===== src/rtl/cpu_types_pkg.sv =====
// Shared CPU/memory-side types: machine word and RAM handshake state.
package cpu_types_pkg;
    typedef logic [31:0] word_t;
    typedef enum logic [1:0] {FREE = 2'd0, BUSY = 2'd1, ACCESS = 2'd2, ERROR = 2'd3} ramstate_t;
endpackage


===== src/rtl/memarb_pkg.sv =====
// Types shared by the memory arbiter and its round-robin helper.
package memarb_pkg;
    typedef enum logic [1:0] {IDLE = 2'd0, DSERVE = 2'd1, ISERVE = 2'd2} arb_state_t;
    typedef enum logic {DATA = 1'b0, INSTR = 1'b1} req_class_t;
endpackage


===== src/rtl/rr_arbiter.sv =====
// Combinational round-robin picker: first requester at or after ptr wins.
module rr_arbiter #(
    parameter int N  = 2,
    parameter int PW = 1
) (
    input  logic [N-1:0]  req,
    input  logic [PW-1:0] ptr,
    output logic [N-1:0]  grant,
    output logic          valid
);
    logic [PW-1:0] idx;

    always_comb begin
        grant = '0;
        valid = 1'b0;
        idx   = '0;
        for (int k = 0; k < N; k++) begin
            idx = PW'((int'(ptr) + k) % N);
            if (!valid && req[idx]) begin
                grant[idx] = 1'b1;
                valid      = 1'b1;
            end
        end
    end
endmodule


===== src/rtl/memory_arbiter.sv =====
// Serializes per-core icache/dcache requests onto one RAM port; dcache wins,
// round-robin within a class, and a dcache owner keeps the port for a block.
module memory_arbiter
    import cpu_types_pkg::*;
    import memarb_pkg::*;
#(
    parameter int CPUS        = 2,
    parameter int BLOCK_WORDS = 2
) (
    input  logic                   CLK,
    input  logic                   RST,
    input  logic      [CPUS-1:0]   iREN,
    input  word_t     [CPUS-1:0]   iaddr,
    output logic      [CPUS-1:0]   iwait,
    output word_t     [CPUS-1:0]   iload,
    input  logic      [CPUS-1:0]   dREN,
    input  logic      [CPUS-1:0]   dWEN,
    input  word_t     [CPUS-1:0]   daddr,
    input  word_t     [CPUS-1:0]   dstore,
    output logic      [CPUS-1:0]   dwait,
    output word_t     [CPUS-1:0]   dload,
    output logic                   ramREN,
    output logic                   ramWEN,
    output word_t                  ramaddr,
    output word_t                  ramstore,
    input  word_t                  ramload,
    input  ramstate_t              ramstate
);
    localparam int OW = (CPUS > 1) ? $clog2(CPUS) : 1;
    localparam int BW = $clog2(BLOCK_WORDS) + 1;

    arb_state_t  state_q, state_d;
    logic [OW-1:0] owner_q, owner_d, rr_q, rr_d, rr_after;
    logic [BW-1:0] beat_q, beat_d, beat_inc;
    logic [CPUS-1:0] d_grant, i_grant;
    logic            d_valid, i_valid;
    logic [OW-1:0]   d_idx, i_idx;
    req_class_t      win_class;

    rr_arbiter #(.N(CPUS), .PW(OW)) u_data_arb (
        .req(dREN | dWEN), .ptr(rr_q), .grant(d_grant), .valid(d_valid)
    );
    rr_arbiter #(.N(CPUS), .PW(OW)) u_instr_arb (
        .req(iREN), .ptr(rr_q), .grant(i_grant), .valid(i_valid)
    );

    always_comb begin
        d_idx = '0;
        i_idx = '0;
        for (int c = 0; c < CPUS; c++) begin
            if (d_grant[c]) d_idx = OW'(c);
            if (i_grant[c]) i_idx = OW'(c);
        end
    end

    // Read data is broadcast; consumers qualify it with their own wait.
    always_comb begin
        for (int c = 0; c < CPUS; c++) begin
            iload[c] = ramload;
            dload[c] = ramload;
        end
    end

    assign win_class = d_valid ? DATA : INSTR;
    assign rr_after  = (owner_q == OW'(CPUS - 1)) ? '0 : owner_q + OW'(1);
    assign beat_inc  = beat_q + BW'(1);

    always_comb begin
        ramREN   = 1'b0;
        ramWEN   = 1'b0;
        ramaddr  = '0;
        ramstore = '0;
        iwait    = '1;
        dwait    = '1;
        state_d  = state_q;
        owner_d  = owner_q;
        rr_d     = rr_q;
        beat_d   = beat_q;
        case (state_q)
            IDLE: begin
                if (d_valid || i_valid) begin
                    state_d = (win_class == DATA) ? DSERVE : ISERVE;
                    owner_d = (win_class == DATA) ? d_idx : i_idx;
                    beat_d  = '0;
                end
            end
            DSERVE: begin
                if (dWEN[owner_q] || dREN[owner_q]) begin
                    ramaddr = daddr[owner_q];
                    if (dWEN[owner_q]) begin
                        ramWEN   = 1'b1;
                        ramstore = dstore[owner_q];
                    end else begin
                        ramREN = 1'b1;
                    end
                    // BUSY/FREE/ERROR all hold the strobes until the RAM reports ACCESS.
                    if (ramstate == ACCESS) begin
                        dwait[owner_q] = 1'b0;
                        beat_d         = beat_inc;
                        if (beat_inc == BW'(BLOCK_WORDS)) begin
                            state_d = IDLE;
                            rr_d    = rr_after;
                        end
                    end
                end else begin
                    state_d = IDLE;
                    rr_d    = rr_after;
                end
            end
            ISERVE: begin
                if (iREN[owner_q]) begin
                    ramREN  = 1'b1;
                    ramaddr = iaddr[owner_q];
                    if (ramstate == ACCESS) begin
                        iwait[owner_q] = 1'b0;
                        state_d        = IDLE;
                        rr_d           = rr_after;
                    end
                end else begin
                    state_d = IDLE;
                end
            end
            default: state_d = IDLE;
        endcase
    end

    always_ff @(posedge CLK or posedge RST) begin
        if (RST) begin
            state_q <= IDLE;
            owner_q <= '0;
            rr_q    <= '0;
            beat_q  <= '0;
        end else begin
            state_q <= state_d;
            owner_q <= owner_d;
            rr_q    <= rr_d;
            beat_q  <= beat_d;
        end
    end
endmodule


===== config.mk =====
export PLATFORM = ihp-sg13g2
export DESIGN_NAME = memory_arbiter
export DESIGN_NICKNAME = d
export VERILOG_FILES = /design/src/rtl/cpu_types_pkg.sv /design/src/rtl/memarb_pkg.sv /design/src/rtl/rr_arbiter.sv /design/src/rtl/memory_arbiter.sv
export SDC_FILE = /design/constraint.sdc
export NUM_CORES = 1
export LEC_CHECK = 0
export ABC_AREA = 1
export CAP_MARGIN = 20
export CORE_AREA = 20 20 127 130
export DETAILED_ROUTE_END_ITERATION = 7
export DIE_AREA = 0 0 147 150
export DONT_BUFFER_PORTS = 1
export GPL_TIMING_DRIVEN = 0
export PLACE_DENSITY = 0.63
export SLEW_MARGIN = 25
export SYNTH_ARGS = -nofsm -noshare
export SYNTH_HDL_FRONTEND = slang
export SYNTH_SLANG_ARGS = --single-unit

===== constraint.sdc =====
create_clock -name CLK -period 1 [get_ports CLK]
set_input_delay 0.2 -clock CLK [delete_from_list [all_inputs] [get_ports CLK]]
set_output_delay 0.2 -clock CLK [all_outputs]
set_load 0.05 [all_outputs]

==> results of run 1 <==
routing by layer:
layer / part of all wire (%) / GRT usage, % / vias up
Metal5: 0 / 0 / -
Metal4: 4.8 / 0.172 / 0
Metal1: - / - / 1706
Metal2: 52 / 32.7 / 1709
Metal3: 43 / 20.2 / 173
per-stage QoR:
step / setup TNS [ns] / instances
floorplan: -10.12 / 528
global placement: -18.63 / 528
detailed placement: -49.63 / 559
CTS: -37.01 / 591
global route: -40.60 / 596
finish: -36.78 / 596
cells by family (layout without fill, tap and decap cells):
| family | after synthesis | count (layout) | synth area share (%) |
|---|---|---|---|
| buf+inv | 169 | 237 | 28.5 |
| simple gates | 216 | 216 | 38.1 |
| compound gates | 135 | 135 | 26.4 |
| xor+xnor | 1 | 1 | 0.310 |
| flops | 6 | 6 | 6.29 |
| mux | 1 | 1 | 0.388 |
state kept, by name (all words and copies together), names as in the netlist:
register  flops
beat_q        2
owner_q       1
rr_q          1
state_q       2
synthesized netlist by cell type, types with 5 or more instances:
| cell | n |
|---|---|
| nor2b_1 | 67 |
| inv_1 | 7 |
| dfrbpq_1 | 6 |
| nor2_1 | 13 |
| nand2b_1 | 33 |
| nand3_1 | 5 |
| o21ai_1 | 36 |
| nand2_1 | 91 |
| buf_8 | 6 |
| buf_2 | 8 |
| buf_1 | 145 |
| a21oi_1 | 97 |
worst min-delay path by stage:
stage / end / slack [ns]
floorplan: rr_q / 0.28
global placement: rr_q / 0.30
finish: owner_q / 0.26
detailed placement: beat_q[1] / 0.31
global route: owner_q / 0.29
CTS: owner_q / 0.26
power by group through the flow:
| stage | sequential (µW) | clock, µW | combinational (µW) |
|---|---|---|---|
| 4_1_cts | 520 | 184 | 7610 |
| 2_1_floorplan | 508 | 0 | 4880 |
| 3_5_place_dp | 526 | 0 | 5920 |
| 6_report | 525 | 181 | 8550 |
| 5_1_grt | 534 | 191 | 8970 |
| 3_3_place_gp | 521 | 0 | 5620 |
worst max-delay path, stage by stage (launching register included):
cell and delay, ns:
dfrbpq_2 0.22, buf_8 0.09, buf_16 0.08, buf_16 0.07, buf_16 0.08, buf_16 0.08, buf_16 0.08, nor2b_2 0.07
a21oi_2 0.05, o21ai_1 0.47
cell type report:
type                    instances  area, µm²
clock buffers                   4       50.8
multi-input cells             353       3410
plain buffers                 157       1510
inverters                       9       68.9
repair buffers                 67       1380
fillers                       679       4560
flip-flops and latches          6        296
what timing repair did:
item / 4_1_cts / 5_1_grt
setup buffers: 29 / 12
hold endpoints to repair: 0 / 0
gates resized for setup: 103 / 78
endpoints found under the setup margin: 75 / 75
pin swaps: 20 / 32
==> out/metrics.csv, run 1 <==
metric,value,unit
crit path DAT,1.45,ns
Reg2Reg Depth,11,
hold slack,0.261,ns
DR pass1 iterations,4,
Critical Path End,ramaddr[10],
number of synthesized register bits,6,
total gr overflow,0,
Syn Inst Count,528,
Tapcell Cnt,0,
CP required,0.80,ns
violated checks,negative setup slack,
CTS H-Tree Depth,1,
initial antenna violation count,0,
TritonCTS clock tree,done,
share of layout cells above drive strength 1,26.5,%
fmax,607,MHz
synthesis-to-finish area growth,43.7,%
Syn Nets,762,
IO Pins,432,
pre-CTS setup slack,-0.951,ns
Yosys top cell by area,buf_1,
register area share after synthesis,6.29,%
Metal2 wire length,12000,µm
"setup slack, reg-to-reg",-0.16,ns
Vias,3588,
Clock Sink Count,6,
Post-Route Utilization,59.6,%
TritonCTS Buffers,3,
Worst Tran Pin Value,0.651,ns
clk root buf,buf_4,
FP Rows,28,
syn avg cell area,8.86,µm²
CTS Buffer Depth,2,
nets,831,
critical path class,flop to output port,
largest cells by area after synthesis,"buf_1 (23%), a21oi_1 (19%), nand2_1 (14%)",
Pleak,0.341,µW
final clock skew,0.00212,ns
Global Route Usage Sum,12.8,%
Die Y,150,µm
RD Place Congestion,0.667,
number of vias per cell,6.02,
DP HPWL,20100,µm
status,finished with violations,
placed cell areas,0.00515,mm²
count of pins over their slew limit,0,
DRC,0,
Ys Warns,1,
Power Density,1380,mW/mm²
internal cell power,4250,µW
Worst Hold Depth,4,
library cells used by synthesis,22,
max-cap violation count,0,
core area,0.0113,mm²
final worst-path cycle share,165,%
initial core utilization,41.5,%
final setup fails,74,
Final Hold Viols,0,
DR WL Metal4,1110,µm
PortBufs,0,
max-fanout violation count,0,
Worst Path Max Fanout,8,
Post-Synthesis Cell Area,0.00468,mm²
WL Metal3,9950,µm
Peak VDD IR,21.8,mV
CP startpoint,owner_q,
clk slew on worst S/H paths,0.03,ns
Final min period,1.65,ns
Setup crit end kind,output port,
Min-Delay Path Class,input pin to flop,
final WL,23100,µm
die area,0.0221,mm²
combinational power share,92.4,%
Slew headroom,74.0,%
WL/cell,38.8,µm
CTS Hold Bufs,0,
"Top FF cell, synth",dfrbpq_1,
"most common cell after layout, fill and taps aside",buf_1,
FF-to-FF Start,owner_q,
Detail Route Antenna Nets,0,
Setup WS post-layout,-0.649,ns
largest net degree at the start of global routing,9,
final instance area,0.00672,mm²
sw power,5010,µW
Clk pwr share,2.0,%
FF-to-FF End,beat_q[0],
hold path start,iREN[1],
n_diodes,0,
overall power,9260,µW
Seq pwr share,5.7,%
DRT iter0 DRCs,172,
"leading cell types in the layout, fill and taps excluded","buf_1 (156), nand2_1 (84), a21oi_1 (52)",
Synth top area share,22.5,%
die width,147,µm
worst skew pair latency,0.16,ns
vias in the first global route,3504,
crit path launch type,flop,
RSZ-0062 raised after global routing,true,
switching share of power,54.1,%
global-route wire length before repair,30300,µm
No activity file was read; power rests on OpenSTA's default activity.
==> run 2, diff against run 1 <==
Clock period 1 ns to 1.4 ns, I/O delays scaled along.
==> run 2 against run 1 <==
Against the previous run: critical path depth unchanged; non-clock buffer count is 7 lower; via count decreased by 2.7%; sequential power decreased by 29%; critical path type unchanged; the run still ends with negative setup slack unresolved; critical endpoint is now ramaddr[17]; global-route usage up 0.20 points; core utilization shrank 3.5 points; sequential share of layout area grew 0.27 points.
==> out/metrics.csv, run 2 (same netlist as run 1, synthesis figures left out) <==
metric,value,unit,change
sw power,3490,µW,-30%
Seq. cell area,296,µm²,unchanged
core area,0.0113,mm²,unchanged
clk root buf,buf_4,,
overall power,6190,µW,-33%
Global Route Usage Sum,13.0,%,+0.20 points
initial core utilization,41.5,%,unchanged
count of pins over their slew limit,0,,unchanged
CP required,1.12,ns,+0.32 ns
placed cell areas,0.00490,mm²,-4.9%
crit path launch type,flop,,
fmax,584,MHz,
DRT iter0 DRCs,399,,+130%
FP Rows,28,,unchanged
max-fanout violation count,0,,unchanged
share of layout cells above drive strength 1,21.6,%,-4.9 points
Min-Delay Path Class,flop to flop,,
Pleak,0.360,µW,+5.5%
Worst Path Max Fanout,8,,unchanged
DR pass1 iterations,4,,unchanged
final setup fails,67,,-9.5%
max-cap violation count,0,,unchanged
DP HPWL,19700,µm,-1.8%
synthesis-to-finish area growth,35.3,%,
Critical Path End,ramaddr[17],,
CTS Hold Bufs,0,,unchanged
DRC,0,,unchanged
RD Place Congestion,0.703,,+5.4%
CP max-delay cell,o21ai_1,,
FF-to-FF Start,owner_q,,
vias in the first global route,3381,,-3.5%
Seq pwr share,6.0,%,+0.3 points
CTS Buffer Depth,2,,unchanged
TritonCTS Buffers,3,,unchanged
crit path DAT,1.43,ns,-0.02 ns
"leading cell types in the layout, fill and taps excluded","buf_1 (160), nand2_1 (87), a21oi_1 (60)",,
Max stage delay on crit path,0.48,ns,about the same
status,finished with violations,,
FF-to-FF End,beat_q[1],,
final instance area,0.00633,mm²,-5.8%
Peak VDD IR,10.6,mV,-51%
final WL,23000,µm,-0.51%
Clk pwr share,2.0,%,about the same
CTS H-Tree Depth,1,,unchanged
internal cell power,2700,µW,-36%
Tapcell Cnt,0,,unchanged
combinational power share,92.0,%,-0.4 points
"most common cell after layout, fill and taps aside",buf_1,,
Detail Route Antenna Nets,0,,unchanged
Multi-input gate area,0.00332,mm²,-2.5%
die area,0.0221,mm²,unchanged
clk slew on worst S/H paths,0.03,ns,about the same
switching share of power,56.4,%,+2.3 points
Setup WS post-layout,-0.311,ns,+0.337 ns
Die Y,150,µm,unchanged
TritonCTS clock tree,done,,
setup TNS,-12.58,ns,+24.20 ns
PortBufs,0,,unchanged
Post-Route Utilization,56.1,%,-3.5 points
largest net degree at the start of global routing,9,,unchanged
die width,147,µm,unchanged
Vias,3492,,-2.7%
worst skew pair latency,0.16,ns,about the same
number of vias per cell,5.94,,-1.4%
global-route wire length before repair,30500,µm,+0.57%
total gr overflow,0,,unchanged
Slew headroom,75.7,%,+1.6 points
cell mode on critical path,buf_16,,
Final Hold Viols,0,,unchanged
CP startpoint,owner_q,,
critical-path cell list,buf_8 -> buf_16 -> buf_16 -> buf_16 -> buf_8 -> buf_16 -> nor2b_2 -> a21oi_2 -> o21ai_1,,
Setup crit end kind,output port,,
IO Pins,432,,unchanged
Worst Tran Pin Value,0.610,ns,-0.0413 ns
nets,824,,-0.84%
Power Density,979,mW/mm²,-29%
Clock Sink Count,6,,unchanged
# fillers,680,,+0.15%
final clock skew,0.00212,ns,+0.00000390 ns
Final min period,1.71,ns,
RSZ-0062 raised after global routing,true,,
critical path class,flop to output port,,
Reg2Reg Depth,12,,+1
Largest regs,"beat_q x2, state_q x2",,
initial antenna violation count,0,,unchanged
n_diodes,0,,unchanged
WL/cell,39.1,µm,+0.84%
"setup slack, reg-to-reg",0.16,ns,+0.32 ns
violated checks,negative setup slack,,
final worst-path cycle share,122,%,
==> run 2: repair_timing <==
action                     CTS  global route
pin swaps                   25            21
gates resized for setup    135            35
gates cloned                 0             0
setup buffers               21             8
setup endpoints to repair   68            68
==> run 2: power groups by stage <==
| stage | clock network, µW | logic [µW] | registers [µW] |
|---|---|---|---|
| 2_1_floorplan | 0 | 3260 | 360 |
| 3_3_place_gp | 0 | 3760 | 369 |
| 3_5_place_dp | 0 | 3980 | 371 |
| 4_1_cts | 124 | 5360 | 372 |
| 5_1_grt | 134 | 5970 | 379 |
| 6_report | 123 | 5700 | 373 |
==> run 2: how the worst min path moves through the flow <==
| stage | start | endpoint | depth (start not counted) |
|---|---|---|---|
| after floorplan | rr_q | rr_q | 2 |
| after global placement | rr_q | rr_q | 2 |
| after detailed placement | rr_q | rr_q | 2 |
| final | beat_q[0] | beat_q[0] | 2 |
| after global routing | rr_q | rr_q | 2 |
| after CTS | rr_q | rr_q | 2 |
==> run 2: critical path, delay by kind of cell (launching register included) <==
kind,cells,cell delay (ns)
AND/OR/NAND/NOR,1,0.07
flip-flops,1,0.21
buffers and inverters,6,0.48
AO/OA/AOI/OAI,2,0.52
==> run 2: metal layers <==
layer | track usage (%) | vias to the layer above | share of wire [%] | routed length [µm]
Metal5 | 0.356 | - | 0.68 | 157
Metal2 | 31.5 | 1639 | 49 | 11300
Metal1 | - | 1699 | - | -
Metal3 | 20.9 | 146 | 47 | 10700
Metal4 | 0.861 | 8 | 3.5 | 802
==> run 2: stage by stage <==
stage,std cells,worst slack [ns],hold WS [ns]
2_1_floorplan,528,0.0457,0.276
3_5_place_dp,559,-0.729,0.300
5_1_grt,588,-0.364,0.352
3_3_place_gp,528,-0.174,0.293
6_report,588,-0.311,0.324
4_1_cts,583,-0.315,0.309
==> run 2: final cells by class <==
cell class / instances / share of cell area, %
inverter: 9 / 1.09
multi-input combinational: 353 / 52.5
sequential: 6 / 4.67
timing repair buffer: 58 / 17.5
buffer: 159 / 23.6
clock buffer: 3 / 0.688
